This run uses the IHP SG13G2 PDK with a modified .lib file. The gates' delay, capacitance and power values were changed, so the results differ from those of the original IHP SG13G2. The other PDK files (.lef, .gds, wire RC) are unchanged.

### src/rtl/cmd_pkg.sv
// Shared opcode constants and controller state encoding.
package cmd_pkg;

  localparam int unsigned NIB_W = 4;

  localparam logic [NIB_W-1:0] OP_STOP  = 4'h0;
  localparam logic [NIB_W-1:0] OP_START = 4'hF;
  localparam logic [NIB_W-1:0] OP_GATED = 4'h3;
  localparam logic [NIB_W-1:0] OP_READ  = 4'h5;
  localparam logic [NIB_W-1:0] OP_CLEAR = 4'hA;

  typedef enum logic [1:0] {
    ST_IDLE  = 2'd0,
    ST_COUNT = 2'd1,
    ST_GATED = 2'd2
  } state_e;

endpackage : cmd_pkg

### src/rtl/cmd_vote.sv
// Nibble majority vote: a command word is accepted when all but at most one
// nibble agree; the agreeing nibble value is the opcode.
module cmd_vote
  import cmd_pkg::*;
#(
  parameter int unsigned CMD_W = 16
) (
  input  logic [CMD_W-1:0] cmd,
  output logic [NIB_W-1:0] opcode_c,
  output logic             valid_c
);

  localparam int unsigned N_NIB = CMD_W / NIB_W;
  localparam int unsigned THR   = N_NIB - 1;
  localparam int unsigned CNT_W = $clog2(N_NIB + 1);

  logic [N_NIB-1:0][NIB_W-1:0] nib;
  logic [CNT_W-1:0]            cnt;

  assign nib = cmd;

  // Count agreement for each nibble; scan high to low so the lowest-index winner is kept.
  always_comb begin
    opcode_c = '0;
    valid_c  = 1'b0;
    cnt      = '0;
    for (int i = int'(N_NIB) - 1; i >= 0; i--) begin
      cnt = '0;
      for (int j = 0; j < int'(N_NIB); j++) begin
        if (nib[j] == nib[i]) cnt = cnt + CNT_W'(1);
      end
      if (cnt >= CNT_W'(THR)) begin
        opcode_c = nib[i];
        valid_c  = 1'b1;
      end
    end
  end

endmodule : cmd_vote

### src/rtl/cmd_controller.sv
// Command-driven counter gate controller: free-run and timed-gate counting,
// readout/clear pulses, and error flagging for rejected commands.
module cmd_controller
  import cmd_pkg::*;
#(
  parameter int unsigned CMD_W  = 16,
  parameter int unsigned N_CH   = 4,
  parameter int unsigned GATE_W = 24
) (
  input  logic              CLK,
  input  logic              RST,
  input  logic              CMD_VALID,
  input  logic [CMD_W-1:0]  COMMAND,
  input  logic [N_CH-1:0]   CH_MASK,
  input  logic [GATE_W-1:0] GATE_LEN,
  output logic [N_CH-1:0]   START_COUNT,
  output logic              READ_DATA,
  output logic              CLEAR_COUNT,
  output logic              GATE_DONE,
  output logic              CMD_ERR,
  output logic              BUSY
);

  state_e              state_q, state_d;
  logic [GATE_W-1:0]   timer_q, timer_d;
  logic [N_CH-1:0]     start_count_q, start_count_d;
  logic                read_data_q, read_data_d;
  logic                clear_count_q, clear_count_d;
  logic                gate_done_q, gate_done_d;
  logic                cmd_err_q, cmd_err_d;
  logic                busy_q, busy_d;

  logic [NIB_W-1:0]    opcode_c;
  logic                vote_ok_c;
  logic                is_stop_c;

  cmd_vote #(.CMD_W(CMD_W)) u_vote (
    .cmd      (COMMAND),
    .opcode_c (opcode_c),
    .valid_c  (vote_ok_c)
  );

  assign is_stop_c = CMD_VALID && vote_ok_c && (opcode_c == OP_STOP);

  // Next-state and output decode.
  always_comb begin
    state_d       = state_q;
    timer_d       = timer_q;
    start_count_d = start_count_q;
    read_data_d   = 1'b0;
    clear_count_d = 1'b0;
    gate_done_d   = 1'b0;
    cmd_err_d     = 1'b0;

    case (state_q)
      ST_IDLE: begin
        if (CMD_VALID) begin
          if (!vote_ok_c) begin
            cmd_err_d = 1'b1;
          end else begin
            case (opcode_c)
              OP_STOP: ;
              OP_START: begin
                state_d       = ST_COUNT;
                start_count_d = CH_MASK;
              end
              OP_GATED: begin
                if (GATE_LEN == '0) begin
                  cmd_err_d = 1'b1;
                end else begin
                  state_d       = ST_GATED;
                  timer_d       = GATE_LEN;
                  start_count_d = CH_MASK;
                end
              end
              OP_READ:  read_data_d   = 1'b1;
              OP_CLEAR: clear_count_d = 1'b1;
              default:  cmd_err_d     = 1'b1;
            endcase
          end
        end
      end

      ST_COUNT: begin
        if (is_stop_c) begin
          state_d       = ST_IDLE;
          start_count_d = '0;
        end else if (CMD_VALID) begin
          cmd_err_d = 1'b1;
        end
      end

      ST_GATED: begin
        // An explicit stop wins over natural expiry and suppresses GATE_DONE.
        if (is_stop_c) begin
          state_d       = ST_IDLE;
          start_count_d = '0;
          timer_d       = '0;
        end else begin
          if (CMD_VALID) cmd_err_d = 1'b1;
          if (timer_q == GATE_W'(1)) begin
            state_d       = ST_IDLE;
            start_count_d = '0;
            timer_d       = '0;
            gate_done_d   = 1'b1;
          end else begin
            timer_d = timer_q - GATE_W'(1);
          end
        end
      end

      default: begin
        state_d       = ST_IDLE;
        timer_d       = '0;
        start_count_d = '0;
      end
    endcase

    busy_d = (state_d != ST_IDLE);
  end

  // State and output registers with synchronous reset.
  always_ff @(posedge CLK) begin
    if (RST) begin
      state_q       <= ST_IDLE;
      timer_q       <= '0;
      start_count_q <= '0;
      read_data_q   <= 1'b0;
      clear_count_q <= 1'b0;
      gate_done_q   <= 1'b0;
      cmd_err_q     <= 1'b0;
      busy_q        <= 1'b0;
    end else begin
      state_q       <= state_d;
      timer_q       <= timer_d;
      start_count_q <= start_count_d;
      read_data_q   <= read_data_d;
      clear_count_q <= clear_count_d;
      gate_done_q   <= gate_done_d;
      cmd_err_q     <= cmd_err_d;
      busy_q        <= busy_d;
    end
  end

  assign START_COUNT = start_count_q;
  assign READ_DATA   = read_data_q;
  assign CLEAR_COUNT = clear_count_q;
  assign GATE_DONE   = gate_done_q;
  assign CMD_ERR     = cmd_err_q;
  assign BUSY        = busy_q;

endmodule : cmd_controller

### config.mk
export PLATFORM = ihp-sg13g2
export DESIGN_NAME = cmd_controller
export DESIGN_NICKNAME = d
export VERILOG_FILES = /design/src/rtl/cmd_pkg.sv /design/src/rtl/cmd_vote.sv /design/src/rtl/cmd_controller.sv
export SDC_FILE = /design/constraint.sdc
export NUM_CORES = 1
export LEC_CHECK = 0
export BUFFER_PORTS_ARGS = -buffer_cell sg13g2_buf_2
export CAP_MARGIN = 40
export CORE_MARGIN = 25
export CORE_UTILIZATION = 30
export CTS_CLUSTER_DIAMETER = 120
export DETAILED_ROUTE_END_ITERATION = 12
export LIB_FILES = /design/modified/sg13g2_stdcell_typ_1p20V_25C.lib
export MAX_ROUTING_LAYER = Metal4
export SLEW_MARGIN = 20
export SYNTH_ARGS = -nofsm -noshare
export SYNTH_HDL_FRONTEND = slang
export SYNTH_SLANG_ARGS = --single-unit
export TNS_END_PERCENT = 100
### constraint.sdc
create_clock -name CLK -period 2 [get_ports CLK]
set_clock_uncertainty 0.15 [all_clocks]
set_input_delay 0.2 -clock CLK [delete_from_list [all_inputs] [get_ports CLK]]
set_output_delay 0.2 -clock CLK [all_outputs]
set_load 0.02 [all_outputs]
### ihp-sg13g2_excerpts/config.mk
# Excerpt of ihp-sg13g2/config.mk
# The design's config.mk overrides what is set with ?=.
export DONT_USE_CELLS += \
sg13g2_lgcp_1 \
sg13g2_sighold \
sg13g2_slgcp_1 \
sg13g2_dfrbp_2
export IO_PLACER_V ?= Metal2
export IO_PLACER_H ?= Metal3
export MIN_ROUTING_LAYER    ?= Metal2
export MAX_ROUTING_LAYER    ?= Metal5
### ihp-sg13g2_excerpts/tech.lef
# Excerpt of ihp-sg13g2/lef/sg13g2_tech.lef
LAYER Metal1
  TYPE ROUTING ;
  DIRECTION HORIZONTAL ;
  PITCH 0.42 ;
  WIDTH 0.16 ;
END Metal1
LAYER Metal2
  TYPE ROUTING ;
  DIRECTION VERTICAL ;
  PITCH 0.48 ;
  WIDTH 0.20 ;
END Metal2
LAYER Metal3
  TYPE ROUTING ;
  DIRECTION HORIZONTAL ;
  PITCH 0.42 ;
  WIDTH 0.20 ;
END Metal3
LAYER Metal4
  TYPE ROUTING ;
  DIRECTION VERTICAL ;
  PITCH 0.48 ;
  WIDTH 0.20 ;
END Metal4
LAYER Metal5
  TYPE ROUTING ;
  DIRECTION HORIZONTAL ;
  PITCH 0.42 ;
  WIDTH 0.20 ;
END Metal5
# Excerpt of ihp-sg13g2/lef/sg13g2_stdcell.lef
SITE CoreSite
  CLASS CORE ;
  SIZE 0.48 BY 3.78 ;
END CoreSite
### ihp-sg13g2_excerpts/setRC.tcl
# Excerpt of ihp-sg13g2/setRC.tcl
# kohm/um and pF/um, for estimates until the routed wires are extracted.
set_layer_rc -layer Metal2 -resistance 2.53519E-03 -capacitance 1.69121E-04
set_layer_rc -layer Metal3 -resistance 1.54329E-03 -capacitance 1.82832E-04
set_layer_rc -layer Metal4 -resistance 6.31424E-04 -capacitance 1.66454E-04
set_layer_rc -layer Metal5 -resistance 6.84051E-04 -capacitance 8.57431E-05
set_wire_rc -signal -resistance 2.07259E-03 -capacitance 1.73072E-04
set_wire_rc -clock -resistance 2.48603E-03 -capacitance 1.44812E-04
### ihp-sg13g2_excerpts/modified/cells.lib
/* modified .lib: these are not the original PDK's values */
/* Excerpt of the modified library that the flow read. Cells: for some kinds of gate, the type with
   the most instances after synthesis (run 1). Some cells of the worst setup path after layout (run
   1) are included. Some of that path's arcs have their delay table, with only the index points near
   the path's slews and loads. Where several tables fit an arc's edges, the slowest sets its delay;
   tables that set no delay on this path are left out. Further tables are examples, with their first
   few index points only. Other cells, attributes and tables are omitted. */
/* /design/modified/sg13g2_stdcell_typ_1p20V_25C.lib (modified) */
library (sg13g2_stdcell_typ_1p20V_25C) {
  delay_model : table_lookup;
  capacitive_load_unit (1,pf);
  leakage_power_unit : "1pW";
  time_unit : "1ns";
  voltage_unit : "1V";
  input_threshold_pct_fall : 50;
  input_threshold_pct_rise : 50;
  nom_voltage : 1.2;
  output_threshold_pct_fall : 50;
  output_threshold_pct_rise : 50;
  slew_lower_threshold_pct_fall : 20;
  slew_lower_threshold_pct_rise : 20;
  slew_upper_threshold_pct_fall : 80;
  slew_upper_threshold_pct_rise : 80;
  power_lut_template (POWER_7x7ds1) {
    variable_1 : input_transition_time;
    variable_2 : total_output_net_capacitance;
  }
  lu_table_template (TIMING_DELAY_7x7ds1) {
    variable_1 : input_net_transition;
    variable_2 : total_output_net_capacitance;
  }
  power_lut_template (passive_POWER_7x1ds1) {
    variable_1 : input_transition_time;
  }
  cell (sg13g2_a21oi_1) {
    area : 9.072;
    cell_leakage_power : 250.705;
    pin (Y) {
      direction : "output";
      function : "!((A1*A2)+B1)";
    }
    pin (A1) {
      direction : "input";
      capacitance : 0.00259197;
    }
    pin (A2) {
      direction : "input";
      capacitance : 0.00262256;
    }
    pin (B1) {
      direction : "input";
      capacitance : 0.00247533;
    }
  }
  cell (sg13g2_a22oi_1) {
    area : 10.8486;
    pin (Y) {
      direction : "output";
      function : "!((A1*A2)+(B1*B2))";
      timing () {
        related_pin : "A2";
        timing_sense : negative_unate;
        timing_type : combinational;
        when : "(A1 * B1)";
        cell_rise (TIMING_DELAY_7x7ds1) {
          index_1 ("0.0186, 0.0966");
          index_2 ("0.001, 0.0234");
          values ( \
            "0.0540244, 0.16911", \
            "0.0804647, 0.198837" \
          );
        }
      }
    }
    pin (A1) {
      direction : "input";
      capacitance : 0.0026691;
    }
    pin (A2) {
      direction : "input";
      capacitance : 0.00266229;
    }
    pin (B1) {
      direction : "input";
      capacitance : 0.00261257;
    }
    pin (B2) {
      direction : "input";
      capacitance : 0.00259324;
    }
  }
  cell (sg13g2_and2_1) {
    area : 9.072;
    cell_leakage_power : 166.508;
    pin (X) {
      direction : "output";
      function : "(A*B)";
      timing () {
        related_pin : "A";
        timing_sense : positive_unate;
        timing_type : combinational;
        cell_rise (TIMING_DELAY_7x7ds1) {
          index_1 ("0.0186, 0.0966, 0.174");
          index_2 ("0.001, 0.0234");
          values ( \
            "0.0716013, 0.145889", \
            "0.106366, 0.181705", \
            "0.12918, 0.205411" \
          );
        }
      }
    }
    pin (A) {
      direction : "input";
      capacitance : 0.00205947;
    }
    pin (B) {
      direction : "input";
      capacitance : 0.00205426;
    }
  }
  cell (sg13g2_buf_1) {
    area : 7.2576;
    pin (X) {
      direction : "output";
      function : "A";
      timing () {
        related_pin : "A";
        timing_sense : positive_unate;
        timing_type : combinational;
        cell_rise (TIMING_DELAY_7x7ds1) {
          index_1 ("0.0186, 0.0966, 0.174");
          index_2 ("0.001, 0.0234");
          values ( \
            "0.0601381, 0.139531", \
            "0.100399, 0.180566", \
            "0.125583, 0.206643" \
          );
        }
      }
    }
    pin (A) {
      direction : "input";
      capacitance : 0.00178808;
    }
  }
  cell (sg13g2_buf_8) {
    area : 23.5872;
    cell_leakage_power : 1149.87;
    pin (X) {
      direction : "output";
      function : "A";
      internal_power () {
        related_pin : "A";
        rise_power (POWER_7x7ds1) {
          index_1 ("0.0186, 0.0966, 0.174");
          index_2 ("0.001, 0.1872");
          values ( \
            "0.0391204, 0.0435945", \
            "0.0383497, 0.0414457", \
            "0.0388313, 0.0407977" \
          );
        }
      }
    }
    pin (A) {
      direction : "input";
      capacitance : 0.00676697;
    }
  }
  cell (sg13g2_dfrbpq_1) {
    area : 48.9888;
    cell_leakage_power : 888.298;
    pin (Q) {
      direction : "output";
      function : "IQ";
      timing () {
        related_pin : "CLK";
        timing_sense : non_unate;
        timing_type : rising_edge;
        cell_rise (TIMING_DELAY_7x7ds1) {
          index_1 ("0.0186, 0.0966");
          index_2 ("0.001, 0.0234");
          values ( \
            "0.10004, 0.141796", \
            "0.124085, 0.166209" \
          );
        }
      }
    }
    pin (CLK) {
      direction : "input";
      capacitance : 0.00232653;
      internal_power () {
        rise_power (passive_POWER_7x1ds1) {
          index_1 ("0.0186, 0.0966");
          values ( \
            "0.017233, 0.0166304" \
          );
        }
      }
    }
    pin (D) {
      direction : "input";
      capacitance : 0.00119248;
    }
    pin (RESET_B) {
      direction : "input";
      capacitance : 0.00427279;
    }
    ff (IQ,IQN) {
      clear : "RESET_B'";
      clocked_on : "CLK";
      next_state : "D";
    }
  }
  cell (sg13g2_inv_1) {
    area : 5.4432;
    cell_leakage_power : 129.157;
    pin (Y) {
      direction : "output";
      function : "!(A)";
      timing () {
        related_pin : "A";
        timing_sense : negative_unate;
        timing_type : combinational;
        cell_fall (TIMING_DELAY_7x7ds1) {
          index_1 ("0.0186, 0.0966");
          index_2 ("0.001, 0.0234");
          values ( \
            "0.0184919, 0.0670978", \
            "0.0369063, 0.109601" \
          );
        }
      }
    }
    pin (A) {
      direction : "input";
      capacitance : 0.0028101;
    }
  }
  cell (sg13g2_mux2_2) {
    area : 19.9584;
    cell_leakage_power : 513.425;
    pin (X) {
      direction : "output";
      function : "(!S*A0)+(S*A1)";
      timing () {
        related_pin : "A1";
        timing_sense : positive_unate;
        timing_type : combinational;
        cell_fall (TIMING_DELAY_7x7ds1) {
          index_1 ("0.0186, 0.0966, 0.174");
          index_2 ("0.001, 0.0468");
          values ( \
            "0.119439, 0.209722", \
            "0.153306, 0.243945", \
            "0.181577, 0.274285" \
          );
        }
      }
    }
    pin (A0) {
      direction : "input";
      capacitance : 0.00277208;
    }
    pin (A1) {
      direction : "input";
      capacitance : 0.00287527;
    }
    pin (S) {
      direction : "input";
      capacitance : 0.00504218;
    }
  }
  cell (sg13g2_nand2_1) {
    area : 7.2576;
    cell_leakage_power : 165.741;
    pin (Y) {
      direction : "output";
      function : "!(A*B)";
      timing () {
        related_pin : "B";
        timing_sense : negative_unate;
        timing_type : combinational;
        cell_fall (TIMING_DELAY_7x7ds1) {
          index_1 ("0.0186, 0.0966");
          index_2 ("0.001, 0.0234");
          values ( \
            "0.0371646, 0.135866", \
            "0.0632761, 0.174964" \
          );
        }
      }
      internal_power () {
        related_pin : "B";
        rise_power (POWER_7x7ds1) {
          index_1 ("0.0186, 0.0966, 0.174");
          index_2 ("0.001, 0.0234");
          values ( \
            "0.00168797, 0.00181564", \
            "0.00155596, 0.00169785", \
            "0.00165664, 0.00164448" \
          );
        }
      }
    }
    pin (A) {
      direction : "input";
      capacitance : 0.00207787;
    }
    pin (B) {
      direction : "input";
      capacitance : 0.00214425;
    }
  }
  cell (sg13g2_nor2_1) {
    area : 7.2576;
    cell_leakage_power : 163.359;
    pin (Y) {
      direction : "output";
      function : "!(A+B)";
    }
    pin (A) {
      direction : "input";
      capacitance : 0.00218929;
    }
    pin (B) {
      direction : "input";
      capacitance : 0.00210172;
    }
  }
  cell (sg13g2_nor4_1) {
    area : 10.8864;
    pin (Y) {
      direction : "output";
      function : "!(A+B+C+D)";
      timing () {
        related_pin : "B";
        timing_sense : negative_unate;
        timing_type : combinational;
        cell_rise (TIMING_DELAY_7x7ds1) {
          index_1 ("0.0186, 0.0966, 0.174");
          index_2 ("0.001, 0.0234");
          values ( \
            "0.0909979, 0.309809", \
            "0.111549, 0.331368", \
            "0.125292, 0.348591" \
          );
        }
      }
    }
    pin (A) {
      direction : "input";
      capacitance : 0.00215046;
    }
    pin (B) {
      direction : "input";
      capacitance : 0.00216216;
    }
    pin (C) {
      direction : "input";
      capacitance : 0.00214008;
    }
    pin (D) {
      direction : "input";
      capacitance : 0.00203946;
    }
  }
  cell (sg13g2_o21ai_1) {
    area : 9.072;
    cell_leakage_power : 279.874;
    pin (Y) {
      direction : "output";
      function : "!((A1+A2)*B1)";
      timing () {
        related_pin : "A1";
        timing_sense : negative_unate;
        timing_type : combinational;
        cell_rise (TIMING_DELAY_7x7ds1) {
          index_1 ("0.0186, 0.0966");
          index_2 ("0.001, 0.0234");
          values ( \
            "0.0594889, 0.199028", \
            "0.08486, 0.227868" \
          );
        }
      }
    }
    pin (A1) {
      direction : "input";
      capacitance : 0.00333783;
    }
    pin (A2) {
      direction : "input";
      capacitance : 0.00330719;
    }
    pin (B1) {
      direction : "input";
      capacitance : 0.00317753;
    }
  }
  cell (sg13g2_or2_1) {
    area : 9.072;
    cell_leakage_power : 137.874;
    pin (X) {
      direction : "output";
      function : "(A+B)";
      timing () {
        related_pin : "A";
        timing_sense : positive_unate;
        timing_type : combinational;
        cell_rise (TIMING_DELAY_7x7ds1) {
          index_1 ("0.0186, 0.0966, 0.174");
          index_2 ("0.001, 0.0234");
          values ( \
            "0.0383294, 0.0831919", \
            "0.0636007, 0.108819", \
            "0.079898, 0.125708" \
          );
        }
      }
    }
    pin (A) {
      direction : "input";
      capacitance : 0.00232062;
    }
    pin (B) {
      direction : "input";
      capacitance : 0.00215929;
    }
  }
  cell (sg13g2_tiehi) {
    area : 7.2576;
    cell_leakage_power : 101.616;
    pin (L_HI) {
      direction : "output";
      function : "1";
    }
  }
  cell (sg13g2_xnor2_1) {
    area : 14.5152;
    cell_leakage_power : 334.999;
    pin (Y) {
      direction : "output";
      function : "!(A^B)";
      timing () {
        related_pin : "A";
        timing_sense : non_unate;
        timing_type : combinational;
        cell_rise (TIMING_DELAY_7x7ds1) {
          index_1 ("0.0186, 0.0966, 0.174");
          index_2 ("0.001, 0.0234");
          values ( \
            "0.0364454, 0.124898", \
            "0.0548983, 0.146451", \
            "0.0663616, 0.165066" \
          );
        }
      }
    }
    pin (A) {
      direction : "input";
      capacitance : 0.00483474;
    }
    pin (B) {
      direction : "input";
      capacitance : 0.00437595;
    }
  }
}
# results with the modified .lib
# [Use of the excerpt's cells after synthesis (run 1)]
[synth_cells_by_type] lib_cell="dfrbpq_1" n=35 total_area_um2=1714.6
[synth_cells_by_type] lib_cell="nand2_1" n=35 total_area_um2=254.0
[synth_cells_by_type] lib_cell="a21oi_1" n=26 total_area_um2=235.9
[synth_cells_by_type] lib_cell="nor2_1" n=23 total_area_um2=166.9
[synth_cells_by_type] lib_cell="o21ai_1" n=21 total_area_um2=190.5
[synth_cells_by_type] lib_cell="a22oi_1" n=17 total_area_um2=184.4
[synth_cells_by_type] lib_cell="inv_1" n=16 total_area_um2=87.1
[synth_cells_by_type] lib_cell="nor4_1" n=13 total_area_um2=141.5
[synth_cells_by_type] lib_cell="buf_8" n=12 total_area_um2=283.0
[synth_cells_by_type] lib_cell="xnor2_1" n=12 total_area_um2=174.2
[synth_cells_by_type] lib_cell="or2_1" n=8 total_area_um2=72.6
[synth_cells_by_type] lib_cell="and2_1" n=6 total_area_um2=54.4
[synth_cells_by_type] lib_cell="buf_1" n=4 total_area_um2=29.0
[synth_cells_by_type] lib_cell="mux2_2" n=1 total_area_um2=20.0
[synth_cells_by_type] lib_cell="tiehi" n=1 total_area_um2=7.3
[synth_cells_by_type] lib_cell="types not in the excerpt (25)" n=118 total_area_um2=1388.0
[synth_cells_by_type] lib_cell="total" n=348 total_area_um2=5003.5

# [Cell delays on the worst setup path of the routed design (run 1)]
# With extracted wires. A load is pins plus wire; the timer also models wire resistance, so a delay can differ from the table's value at that load.
[layout_path_start] path_kind="input port to flip-flop" input_arrival_ns=0.2000
[layout_arcs] lib_cell="dlygate4sd3_1" pins="A->X" edges="fall->fall" wire_delay_in_ns=0.0001 input_slew_ns=0.0002 load_cap_pF=0.0055 cell_delay_ns=0.4410
[layout_arcs] lib_cell="buf_2" pins="A->X" edges="fall->fall" wire_delay_in_ns=0.0001 input_slew_ns=0.0530 load_cap_pF=0.0118 cell_delay_ns=0.1110
[layout_arcs] lib_cell="nor4_1" pins="B->Y" edges="fall->rise" wire_delay_in_ns=0.0001 input_slew_ns=0.0379 load_cap_pF=0.0035 cell_delay_ns=0.1206
[layout_arcs] lib_cell="nand4_1" pins="B->Y" edges="rise->fall" wire_delay_in_ns=0.0000 input_slew_ns=0.0987 load_cap_pF=0.0027 cell_delay_ns=0.1182
[layout_arcs] lib_cell="buf_2" pins="A->X" edges="fall->fall" wire_delay_in_ns=0.0000 input_slew_ns=0.0846 load_cap_pF=0.0169 cell_delay_ns=0.1372
[layout_arcs] lib_cell="o21ai_1" pins="A1->Y" edges="fall->rise" wire_delay_in_ns=0.0005 input_slew_ns=0.0476 load_cap_pF=0.0056 cell_delay_ns=0.0981
[layout_arcs] lib_cell="buf_1" pins="A->X" edges="rise->rise" wire_delay_in_ns=0.0000 input_slew_ns=0.0871 load_cap_pF=0.0142 cell_delay_ns=0.1424
[layout_arcs] lib_cell="inv_1" pins="A->Y" edges="rise->fall" wire_delay_in_ns=0.0002 input_slew_ns=0.0808 load_cap_pF=0.0034 cell_delay_ns=0.0404
[layout_arcs] lib_cell="mux2_2" pins="A1->X" edges="fall->fall" wire_delay_in_ns=0.0000 input_slew_ns=0.0262 load_cap_pF=0.0071 cell_delay_ns=0.1348
[layout_arcs] lib_cell="nor2b_2" pins="B_N->Y" edges="fall->fall" wire_delay_in_ns=0.0000 input_slew_ns=0.0432 load_cap_pF=0.0386 cell_delay_ns=0.1067
[layout_arcs] lib_cell="buf_1" pins="A->X" edges="fall->fall" wire_delay_in_ns=0.0012 input_slew_ns=0.0712 load_cap_pF=0.0162 cell_delay_ns=0.1367
[layout_arcs] lib_cell="a22oi_1" pins="A2->Y" edges="fall->rise" wire_delay_in_ns=0.0002 input_slew_ns=0.0717 load_cap_pF=0.0037 cell_delay_ns=0.0860
[layout_arcs] lib_cell="nand2_1" pins="B->Y" edges="rise->fall" wire_delay_in_ns=0.0000 input_slew_ns=0.0705 load_cap_pF=0.0027 cell_delay_ns=0.0627
[layout_capture] t_arrival_ns=1.9382 required_ns=2.0542 slack_ns=0.1160

# results with the modified .lib
==> results.py, run 1 <==
metrics = {
    "pwr": {
        "ir_worst_vdd_mv": 10.3,
        "pwr-share-clk_pct": 17.4,
        "netSwitchingPower_uw": 242,
        "power_frac_comb_pct": 8.7,
        "intPower_mw": 1.75,
        "swShare_pct": 12.1,
        "p_leak_nw": 1140,
        "power_frac_seq_pct": 73.9,
        "p_per_area_nw_per_um2": 326,
    },
    "floorplanning": {
        "coreArea_um2": 16000,
        "dieHeight_um": 179,
        "die-area_um2": 32100,
        "io_pins": 56,
        "tap_cells": 0,
        "initial_core_util_pct": 31.2,
        "std_cell_rows": 33,
        "dieWidth_um": 179,
    },
    "yosys": {
        "synthFlopType": "dfrbpq_1",
        "synth_seq_cells": 35,
        "synth_top_area_share_pct": 34.3,
        "synthXorXnorAreaFrac_pct": 5.22,
        "synth_compound_area_share_pct": 19.4,
        "syn_area_per_cell_um2": 14.4,
        "ys_seq_area_share_pct": 34.3,
        "syn-instance-count": 348,
        "muxShareOfSynthArea_pct": 0.762,
        "synth_comb_area_leader": "simple AND/OR/NAND/NOR gates",
        "syn_area_um2": 5000,
        "yosys.area.top_type": "dfrbpq_1",
        "ys_top_cells_by_count": "35 x dfrbpq_1, 35 x nand2_1, 26 x a21oi_1, 23 x nor2_1, 21 x o21ai_1",
        "synthTopCellsByArea": "dfrbpq_1 34%, buf_8 5.7%, nand2_1 5.1%",
        "yosys_warnings": 1,
        "ys_types": 40,
        "synth-simple-area-share_pct": 29.8,
    },
    "finish": {
        "instances_no_fill": 482,
        "area_delta_synth_final_pct": 22.5,
        "seqCellArea_um2": 1710,
        "multiInputGateArea_um2": 2770,
        "nNetsFinal": 526,
        "fill_cells": 1033,
        "diodes": 0,
        "drive_gt1_share_pct": 18.3,
    },
    "detailed_routing": {
        "num_vias": 2896,
        "routed_wl_mm": 12.1,
        "wl_metal4_um": 420,
        "vias_per_cell": 6.01,
        "final_antenna_net_count": 0,
        "drc": 0,
        "dr_wl_metal3_mm": 5.77,
        "drt_pass1_iterations": 4,
        "drt-metal2-wl_mm": 5.87,
        "post_drt_wl_per_cell_um": 25.0,
        "first_iter_violations": 176,
    },
    "setup_path": {
        "cp.required_ps": 2050,
        "cp_max_fo": 7,
        "critPathKind": "primary input to register",
        "critPathCaptureType": "register",
        "r2r_start": "timer_q[4]",
        "reg2reg_depth": 7,
        "r2r_slack_ps": 460,
        "worstSetupStartpointType": "primary input",
        "crit_arrival_ps": 1940,
        "rr_endpoint": "START_COUNT[3]",
    },
    "worst_hold_path": {
        "hold_depth": 5,
        "min_from": "GATE_LEN[6]",
        "hold_path.class": "primary input to register",
        "min_to": "timer_q[6]",
    },
    "place": {
        "gp_congestion": 0.626,
        "placed_cells": 439,
        "preCtsSetupSlack_ps": 106,
        "io_buffer_count": 55,
        "place_hpwl_mm": 9.57,
    },
    "sta": {
        "hold_viol": 0,
        "finalCriticalPeriod_ps": 1880,
        "finalSetupViolations": 0,
        "timing.fmax_mhz": 531,
        "fin_setup_tns_ps": 0,
        "worstMarginPinSlew_ps": 297,
        "worst_slack_ps": 116,
        "drv_fanout": 0,
        "slew_headroom_pct": 88.1,
        "slew_viol_final": 0,
        "finalCritPeriodShare_pct": 94.2,
        "hold_slack_ps": 29.7,
    },
    "cts": {
        "cts_tree": "done",
        "cts_max_level": 3,
        "root_buffer": "buf_4",
        "clk_pin_slew_ps": 50,
        "cts_buffers": 9,
        "clockBufferDepth": 2,
        "clkSinkCount": 35,
        "clkLatencyLatePin_ps": 280,
    },
    "outcome": {
        "status": "finished clean",
    },
    "global_route": {
        "grt-ovfl-total": 0,
        "grt_max_degree": 9,
        "antenna_found_initial": 0,
        "grt_pass1_wl_mm": 18.8,
        "grt_usage_pct": 7.22,
        "grt_pass1_vias": 3005,
    },
    "flow_run": {
        "cap_violations": 0,
    },
}
==> worst max-delay path by stage <==
stage / endpoint / from / cells past startpoint
6_report: timer_q[2] / GATE_LEN[0] / 13
5_1_grt: timer_q[11] / GATE_LEN[0] / 12
3_3_place_gp: timer_q[2] / COMMAND[12] / 10
4_1_cts: timer_q[0] / GATE_LEN[0] / 11
2_1_floorplan: timer_q[11] / COMMAND[8] / 11
3_5_place_dp: timer_q[0] / GATE_LEN[19] / 10
==> worst max-delay path, cell delays in order <==
cell and delay, ps:
dlygate4sd3_1 440, buf_2 110, nor4_1 120, nand4_1 120, buf_2 140, o21ai_1 100
buf_1 140, inv_1 40, mux2_2 130, nor2b_2 110, buf_1 140, a22oi_1 90
nand2_1 60
==> area by class of cell <==
type	count	share of cell area (%)
multi-input combinational	273	45.1
clock inverter	5	0.444
sequential	35	28.0
tie	35	4.14
clock buffer	9	2.13
inverter	17	1.54
timing repair buffer	108	18.6
==> registers in the layout, indices dropped and copies added (netlist names) <==
| register | count |
|---|---|
| CLEAR_COUNT | 1 |
| BUSY | 1 |
| START_COUNT | 4 |
| CMD_ERR | 1 |
| READ_DATA | 1 |
| GATE_DONE | 1 |
| timer_q | 24 |
| state_q | 2 |
==> logic make-up after synthesis <==
kind of cell / Yosys count
simple gates: 163
compound gates: 90
buf+inv: 39
flops: 35
xor+xnor: 18
mux: 2
other cells: 1
==> metrics by stage <==
| step | area, um2 | power [mW] | utilization, % |
|---|---|---|---|
| floorplan | 5250 | 1.59 | - |
| global placement | 5500 | 1.63 | 34.3 |
| detailed placement | 5500 | 1.63 | 34.3 |
| CTS | 6090 | 2.00 | 37.9 |
| global route | 6130 | 2.05 | 38.2 |
| finish | 6130 | 2.00 | 38.2 |
==> per-layer routing <==
metal | track usage [%] | part of all wire (%)
Metal2 | 12.3 | 49
Metal3 | 8.86 | 48
Metal4 | 0.0709 | 3.5
Metal5 | - | 0
==> power groups by stage <==
stage / sequential [mW] / combinational, mW / clock (mW)
2_1_floorplan: 1.50 / 0.0951 / 0
3_3_place_gp: 1.50 / 0.135 / 0
3_5_place_dp: 1.50 / 0.138 / 0
4_1_cts: 1.47 / 0.170 / 0.354
5_1_grt: 1.47 / 0.190 / 0.389
6_report: 1.47 / 0.173 / 0.348
==> cell usage in the layout, fill, tap and decap left out, types with 5 or more instances in the layout <==
cell type	Yosys	routed
buf_2	1	59
dfrbpq_1	35	35
tiehi	1	35
nand2_1	35	35
a21oi_1	26	26
dlygate4sd3_1	0	26
nor2_1	23	23
inv_1	16	21
o21ai_1	21	21
buf_1	4	21
nor3_1	20	20
a22oi_1	17	17
nand3_1	14	14
nand4_1	14	14
nor4_1	13	13
xnor2_1	12	12
buf_4	4	11
a21o_1	10	10
nor2b_1	9	9
a221oi_1	8	8
or2_1	8	7
xor2_1	6	6
a21oi_2	6	6
nand2b_1	6	6
and2_1	6	5
==> timing repair <==
action                                 CTS  global route
gates resized for setup                  0             7
setup endpoints to repair                0            27
hold buffers                            26             0
setup buffers                            0             3
endpoints found under the hold margin   26             0
No activity file was read; power rests on OpenSTA's default activity.
==> run 2, diff against run 1 <==
--- a/config.mk
+++ b/config.mk
@@ -16,5 +16,6 @@
 export SLEW_MARGIN = 20
 export SYNTH_ARGS = -nofsm -noshare
 export SYNTH_HDL_FRONTEND = slang
+export SYNTH_HIERARCHICAL = 1
 export SYNTH_SLANG_ARGS = --single-unit
 export TNS_END_PERCENT = 100
# results with the modified .lib
==> results.py, run 2 <==
metrics = {
    "global_route": {
        "grt_pass1_wl_mm": 20.6,
        "antenna_found_initial": 0,
        "grt-ovfl-total": 0,
        "grt_max_degree": 9,
        "grt_usage_pct": 7.23,
        "grt_pass1_vias": 3120,
    },
    "detailed_routing": {
        "drc": 0,
        "drt_pass1_iterations": 4,
        "num_vias": 3137,
        "first_iter_violations": 161,
        "vias_per_cell": 6.19,
        "routed_wl_mm": 13.2,
        "post_drt_wl_per_cell_um": 26.0,
        "final_antenna_net_count": 0,
    },
    "yosys": {
        "syn_area_um2": 5550,
        "synth_seq_cells": 35,
        "yosys_warnings": 4,
        "syn_area_per_cell_um2": 14.6,
        "yosys.area.top_type": "dfrbpq_1",
        "synthFlopType": "dfrbpq_1",
        "synth_top_area_share_pct": 30.9,
        "synthTopCellsByArea": "dfrbpq_1 31%, a221oi_1 6.8%, nand2_1 6.4%",
        "yosysMostFrequentCell": "nand2_1",
        "ys_types": 35,
        "ys_top_cells_by_count": "49 x nand2_1, 35 x dfrbpq_1, 35 x o21ai_1, 27 x a21o_1, 26 x a221oi_1",
        "ys_seq_area_share_pct": 30.9,
        "syn-instance-count": 381,
    },
    "finish": {
        "area_delta_synth_final_pct": 17.7,
        "multiInputGateArea_um2": 3400,
        "diodes": 0,
        "nNetsFinal": 551,
        "fill_cells": 1186,
        "largest_reg_flops": 24,
        "instances_no_fill": 507,
        "drive_gt1_share_pct": 18.9,
        "regMostFlops": "timer_q",
        "layout_commonest_cell": "buf_2",
        "seqCellArea_um2": 1710,
        "layout_common_cells": "69 x buf_2, 48 x nand2_1, 35 x dfrbpq_1, 35 x tiehi, 35 x o21ai_1",
        "post-route-util_pct": 36.5,
    },
    "setup_path": {
        "rr_endpoint": "CMD_ERR",
        "worstSetupStartpointType": "primary input",
        "critical-path-top-delay-family": "buffers and inverters",
        "cp_slowest_cell": "dlygate4sd3_1",
        "cp_max_fo": 6,
        "r2r_start": "state_q[1]",
        "max_stage_delay_ps": 440,
        "critPathCaptureType": "register",
        "cp.depth": 13,
        "reg2reg_depth": 5,
        "critical_path_buf_inv_count": 3,
        "cp.required_ps": 2040,
        "r2r_slack_ps": 600,
        "crit_chain": "buf_2 > xor2_1 > nor4_2 > a21oi_1 > a21oi_2 > mux2_2 > nand2b_1 > buf_1 > or2_1 > a21o_1 > a221oi_1 > nor4_1 > dlygate4sd3_1",
        "crit_arrival_ps": 1970,
        "critPathKind": "primary input to register",
    },
    "sta": {
        "finalCritPeriodShare_pct": 96.2,
        "worstMarginPinSlew_ps": 294,
        "slew_headroom_pct": 88.3,
        "hold_viol": 0,
        "slew_viol_final": 0,
        "timing.fmax_mhz": 520,
        "hold_slack_ps": 26.3,
        "finalCriticalPeriod_ps": 1920,
        "drv_fanout": 0,
        "rsz0062_at_grt": "false",
        "finalSetupViolations": 0,
    },
    "cts": {
        "cts_buffers": 9,
        "cts_tree": "done",
        "cts_max_level": 3,
        "root_buffer": "buf_4",
        "clockBufferDepth": 2,
        "clk_pin_slew_ps": 50,
        "clkLatencyLatePin_ps": 270,
        "clkSinkCount": 35,
    },
    "worst_hold_path": {
        "min_from": "GATE_LEN[8]",
        "hold_depth": 4,
        "hold_path.class": "primary input to register",
        "min_to": "timer_q[8]",
    },
    "place": {
        "gp_congestion": 0.610,
        "io_buffer_count": 55,
        "placed_cells": 487,
        "place_hpwl_mm": 10.8,
    },
    "floorplanning": {
        "coreArea_um2": 17900,
        "die-area_um2": 34600,
        "std_cell_rows": 35,
        "tap_cells": 0,
        "dieHeight_um": 186,
        "initial_core_util_pct": 31.0,
        "io_pins": 56,
        "dieWidth_um": 186,
    },
    "flow_run": {
        "cap_violations": 0,
    },
    "pwr": {
        "ir_worst_vdd_mv": 5.23,
        "p_per_area_nw_per_um2": 298,
        "p_leak_nw": 1290,
    },
    "outcome": {
        "status": "finished clean",
    },
}
[run 2: cell count changes in the layout (fill, tap and decap cells not counted), sizes merged, moves of 12 or more]
cell and change:
a221oi +18, nor2 -12, a21oi -20, nand2 +14
buf +18, a21o +15, a22oi -15, dlygate4sd3 -22
xor2 +15, o21ai +14
[run 2: timing repair]
item / CTS / global route
gates resized for setup: 0 / 2
hold buffers: 2 / 2
endpoints found under the setup margin: 0 / 1
endpoints found under the hold margin: 1 / 2
setup buffers: 0 / 2
[run 2: stage by stage]
step	setup TNS (ps)	setup slack [ps]	power [mW]	area, um2
floorplan	0	237	1.56	5800
global placement	0	20.9	1.61	6290
detailed placement	-579	-89.6	1.62	6290
CTS	0	15.7	1.95	6480
global route	0	0.500	2.00	6530
finish	0	76.6	1.95	6530
[run 2: routing by layer]
metal	vias to the layer above	part of all wire [%]	routed length (um)	GRT usage (%)
Metal1	1626	-	-	-
Metal2	1414	57	7530	14.4
Metal3	97	38	5050	7.09
Metal4	0	4.6	611	0.262
Metal5	-	0	0	-
[run 2: where the power goes]
group	total, mW	internal [mW]	switching, mW
clock	0.343	0.181	0.161
combinational	0.132	0.0693	0.0622
sequential	1.47	1.47	0.000194
[run 2: logic make-up (layout without fill, tap and decap cells)]
logic type      after synthesis  after routing  synth area share [%]
compound gates              102            102                  21.3
buf+inv                      43            135                  7.85
flops                        35             35                  30.9
mux                           9              9                  2.94
other cells                   1             35                 0.131
simple gates                167            167                  30.6
xor+xnor                     24             24                  6.28
[run 2: worst max-delay path by stage]
stage	start	endpoint	slack, ps
finish	COMMAND[9]	CMD_ERR	80
global route	COMMAND[14]	CMD_ERR	0.5
CTS	COMMAND[14]	CMD_ERR	20
detailed placement	COMMAND[9]	START_COUNT[0]	-90
global placement	COMMAND[10]	START_COUNT[0]	20
floorplan	COMMAND[5]	timer_q[4]	240
[run 2: final cells by class]
cell class                 count  share of cell area (%)
multi-input combinational    302                    52.0
sequential                    35                    26.3
timing repair buffer         104                    14.0
inverter                      17                    1.42
clock buffer                   9                    2.00
tie                           35                    3.89
clock inverter                 5                   0.417
[run 2: worst reg2reg max path, stage by stage, from the launching register on]
cell           delay, ps
dfrbpq_1             150
nor2_1               230
buf_1                210
a21oi_1               50
nor4_1                80
dlygate4sd3_1        460
==> run 3, diff against run 2 <==
==> constraint.sdc (replaced) <==
create_clock -name CLK -period 2 [get_ports CLK]
set_clock_uncertainty 0.15 [all_clocks]
set_input_delay 0.5 -clock CLK [delete_from_list [all_inputs] [get_ports CLK]]
set_output_delay 0.5 -clock CLK [all_outputs]
set_load 0.02 [all_outputs]
# results with the modified .lib
==> results.py, run 3 (same netlist as run 2, synthesis figures left out) <==
metrics = {
    "setup_path": {
        "max_stage_delay_ps": 230,
        "cp_slowest_cell": "mux2_2",
        "critPathKind": "primary input to register",
        "critPathCaptureType": "register",
        "worstSetupStartpointType": "primary input",
        "cp_max_fo": 5,
        "cp_common_cell": "buf_2",
        "crit_chain": "buf_2 > xor2_1 > nor4_2 > nand2_2 > a21oi_2 > mux2_2 > buf_1 > nor4_2 > a21oi_2 > buf_2 > buf_8 > nand3b_1 > buf_2 > o21ai_1",
        "critical_path_buf_inv_count": 5,
        "cp.required_ps": 2040,
        "crit_arrival_ps": 2160,
        "critical-path-top-delay-family": "buffers and inverters",
    },
    "pwr": {
        "power_frac_comb_pct": 8.0,
        "finalPower_mw": 1.97,
        "pwr-share-clk_pct": 17.3,
        "ir_worst_vdd_mv": 2.02,
        "power_frac_seq_pct": 74.7,
        "netSwitchingPower_uw": 224,
        "swShare_pct": 11.4,
        "intPower_mw": 1.75,
        "p_per_area_nw_per_um2": 277,
        "p_leak_nw": 1250,
    },
    "finish": {
        "largest_reg_flops": 24,
        "instances_no_fill": 530,
        "postLayoutCellArea_um2": 7120,
        "diodes": 0,
        "drive_gt1_share_pct": 20.6,
        "layout_commonest_cell": "buf_1",
        "nNetsFinal": 574,
        "regMostFlops": "timer_q",
        "area_delta_synth_final_pct": 28.3,
        "layout_common_cells": "53 x buf_1, 50 x buf_2, 47 x nand2_1",
    },
    "global_route": {
        "grt_pass1_vias": 3264,
        "grt_max_degree": 9,
        "grt_use_metal4_pct": 0.157,
        "busiest_layer": "Metal2",
        "grt_usage_pct": 7.37,
        "grt-ovfl-total": 0,
        "use_metal3_pct": 7.19,
        "gr-usage-metal2_pct": 14.8,
        "antenna_found_initial": 0,
        "grt_pass1_wl_mm": 20.9,
    },
    "sta": {
        "worstMarginPinSlew_ps": 281,
        "rsz0062_at_grt": "true",
        "drv_fanout": 0,
        "slew_viol_final": 0,
        "finalCriticalPeriod_ps": 2120,
        "finalSetupViolations": 29,
        "timing.fmax_mhz": 473,
        "hold_viol": 0,
        "slew_headroom_pct": 88.8,
        "finalCritPeriodShare_pct": 106,
        "worst_slack_ps": -115,
    },
    "place": {
        "gp_congestion": 0.600,
        "io_buffer_count": 55,
        "place_hpwl_mm": 10.8,
        "placed_cells": 507,
        "preCtsSetupSlack_ps": -338,
        "placed_area_um2": 6430,
    },
    "cts": {
        "clockBufferDepth": 2,
        "clkLatencyLatePin_ps": 270,
        "cts_max_level": 3,
        "ctsHoldBuffers": 0,
        "root_buffer": "buf_4",
        "clkSinkCount": 35,
        "clk_pin_slew_ps": 50,
        "cts_tree": "done",
        "cts_buffers": 9,
    },
    "floorplanning": {
        "io_pins": 56,
        "tap_cells": 0,
        "std_cell_rows": 35,
        "initial_core_util_pct": 31.0,
        "dieHeight_um": 186,
        "die-area_um2": 34600,
        "dieWidth_um": 186,
        "coreArea_um2": 17900,
    },
    "outcome": {
        "violations": "setup timing",
        "status": "complete, but fails checks",
    },
    "worst_hold_path": {
        "hold_path.class": "register to register",
    },
    "detailed_routing": {
        "drt-metal2-wl_mm": 7.66,
        "num_vias": 3329,
        "final_antenna_net_count": 0,
        "drc": 0,
        "drt_pass1_iterations": 4,
        "first_iter_violations": 194,
        "wl_metal4_um": 693,
        "routed_wl_mm": 13.6,
        "dr_wl_metal3_mm": 5.28,
        "post_drt_wl_per_cell_um": 25.7,
        "vias_per_cell": 6.28,
    },
    "flow_run": {
        "cap_violations": 0,
    },
}
-- run 3: final cells by class --
class,count,area [um2]
Multi-Input combinational cell,302,3420
Timing Repair Buffer,127,1480
Sequential cell,35,1710
Clock buffer,9,131
Inverter,17,92.5
Clock inverter,5,27.2
Fill cell,1155,10800
Tie cell,35,254
-- run 3: worst paths after layout --
| check | from | endpoint | slack, ps | cells past startpoint |
|---|---|---|---|---|
| max | COMMAND[7] | START_COUNT[1] | -120 | 14 |
| min | START_COUNT[2] | START_COUNT[2] | 60 | 2 |
| max reg2reg | state_q[1] | START_COUNT[1] | 580 | 8 |
| min reg2reg | START_COUNT[2] | START_COUNT[2] | 60 | 2 |
-- run 3: timing repair --
item,4_1_cts,5_1_grt
setup buffers,2,9
cloned,0,0
pin swaps,7,7
gates resized for setup,18,31
setup endpoints to repair,14,32
-- run 3: power groups by stage --
stage / Sequential [mW] / Combinational [mW] / Clock (mW)
finish: 1.47 / 0.157 / 0.341
global route: 1.47 / 0.169 / 0.382
CTS: 1.47 / 0.151 / 0.354
detailed placement: 1.49 / 0.127 / 0
global placement: 1.49 / 0.123 / 0
floorplan: 1.49 / 0.0633 / 0
-- run 3: metrics by stage --
step,TNS (ps),hold WS (ps),util [%]
2_1_floorplan,-674,54.8,-
3_3_place_gp,-7460,54.7,35.9
3_5_place_dp,-9060,57.3,35.9
4_1_cts,-88.4,66.6,38.3
5_1_grt,-2790,77.1,39.7
6_report,-1790,64.5,39.7
-- run 3: per-layer routing --
| layer | up-vias | share of wire (%) |
|---|---|---|
| Metal3 | 120 | 39 |
| Metal5 | - | 0 |
| Metal1 | 1677 | - |
| Metal2 | 1532 | 56 |
| Metal4 | 0 | 5.1 |
-- run 3: tightest hold or removal path: cells and delay by family, from the launching register on --
kind                   cells  cell delay, ps
AOI/OAI and AO/OA          1              40
buffers and inverters      1              30
DFF                        1             120
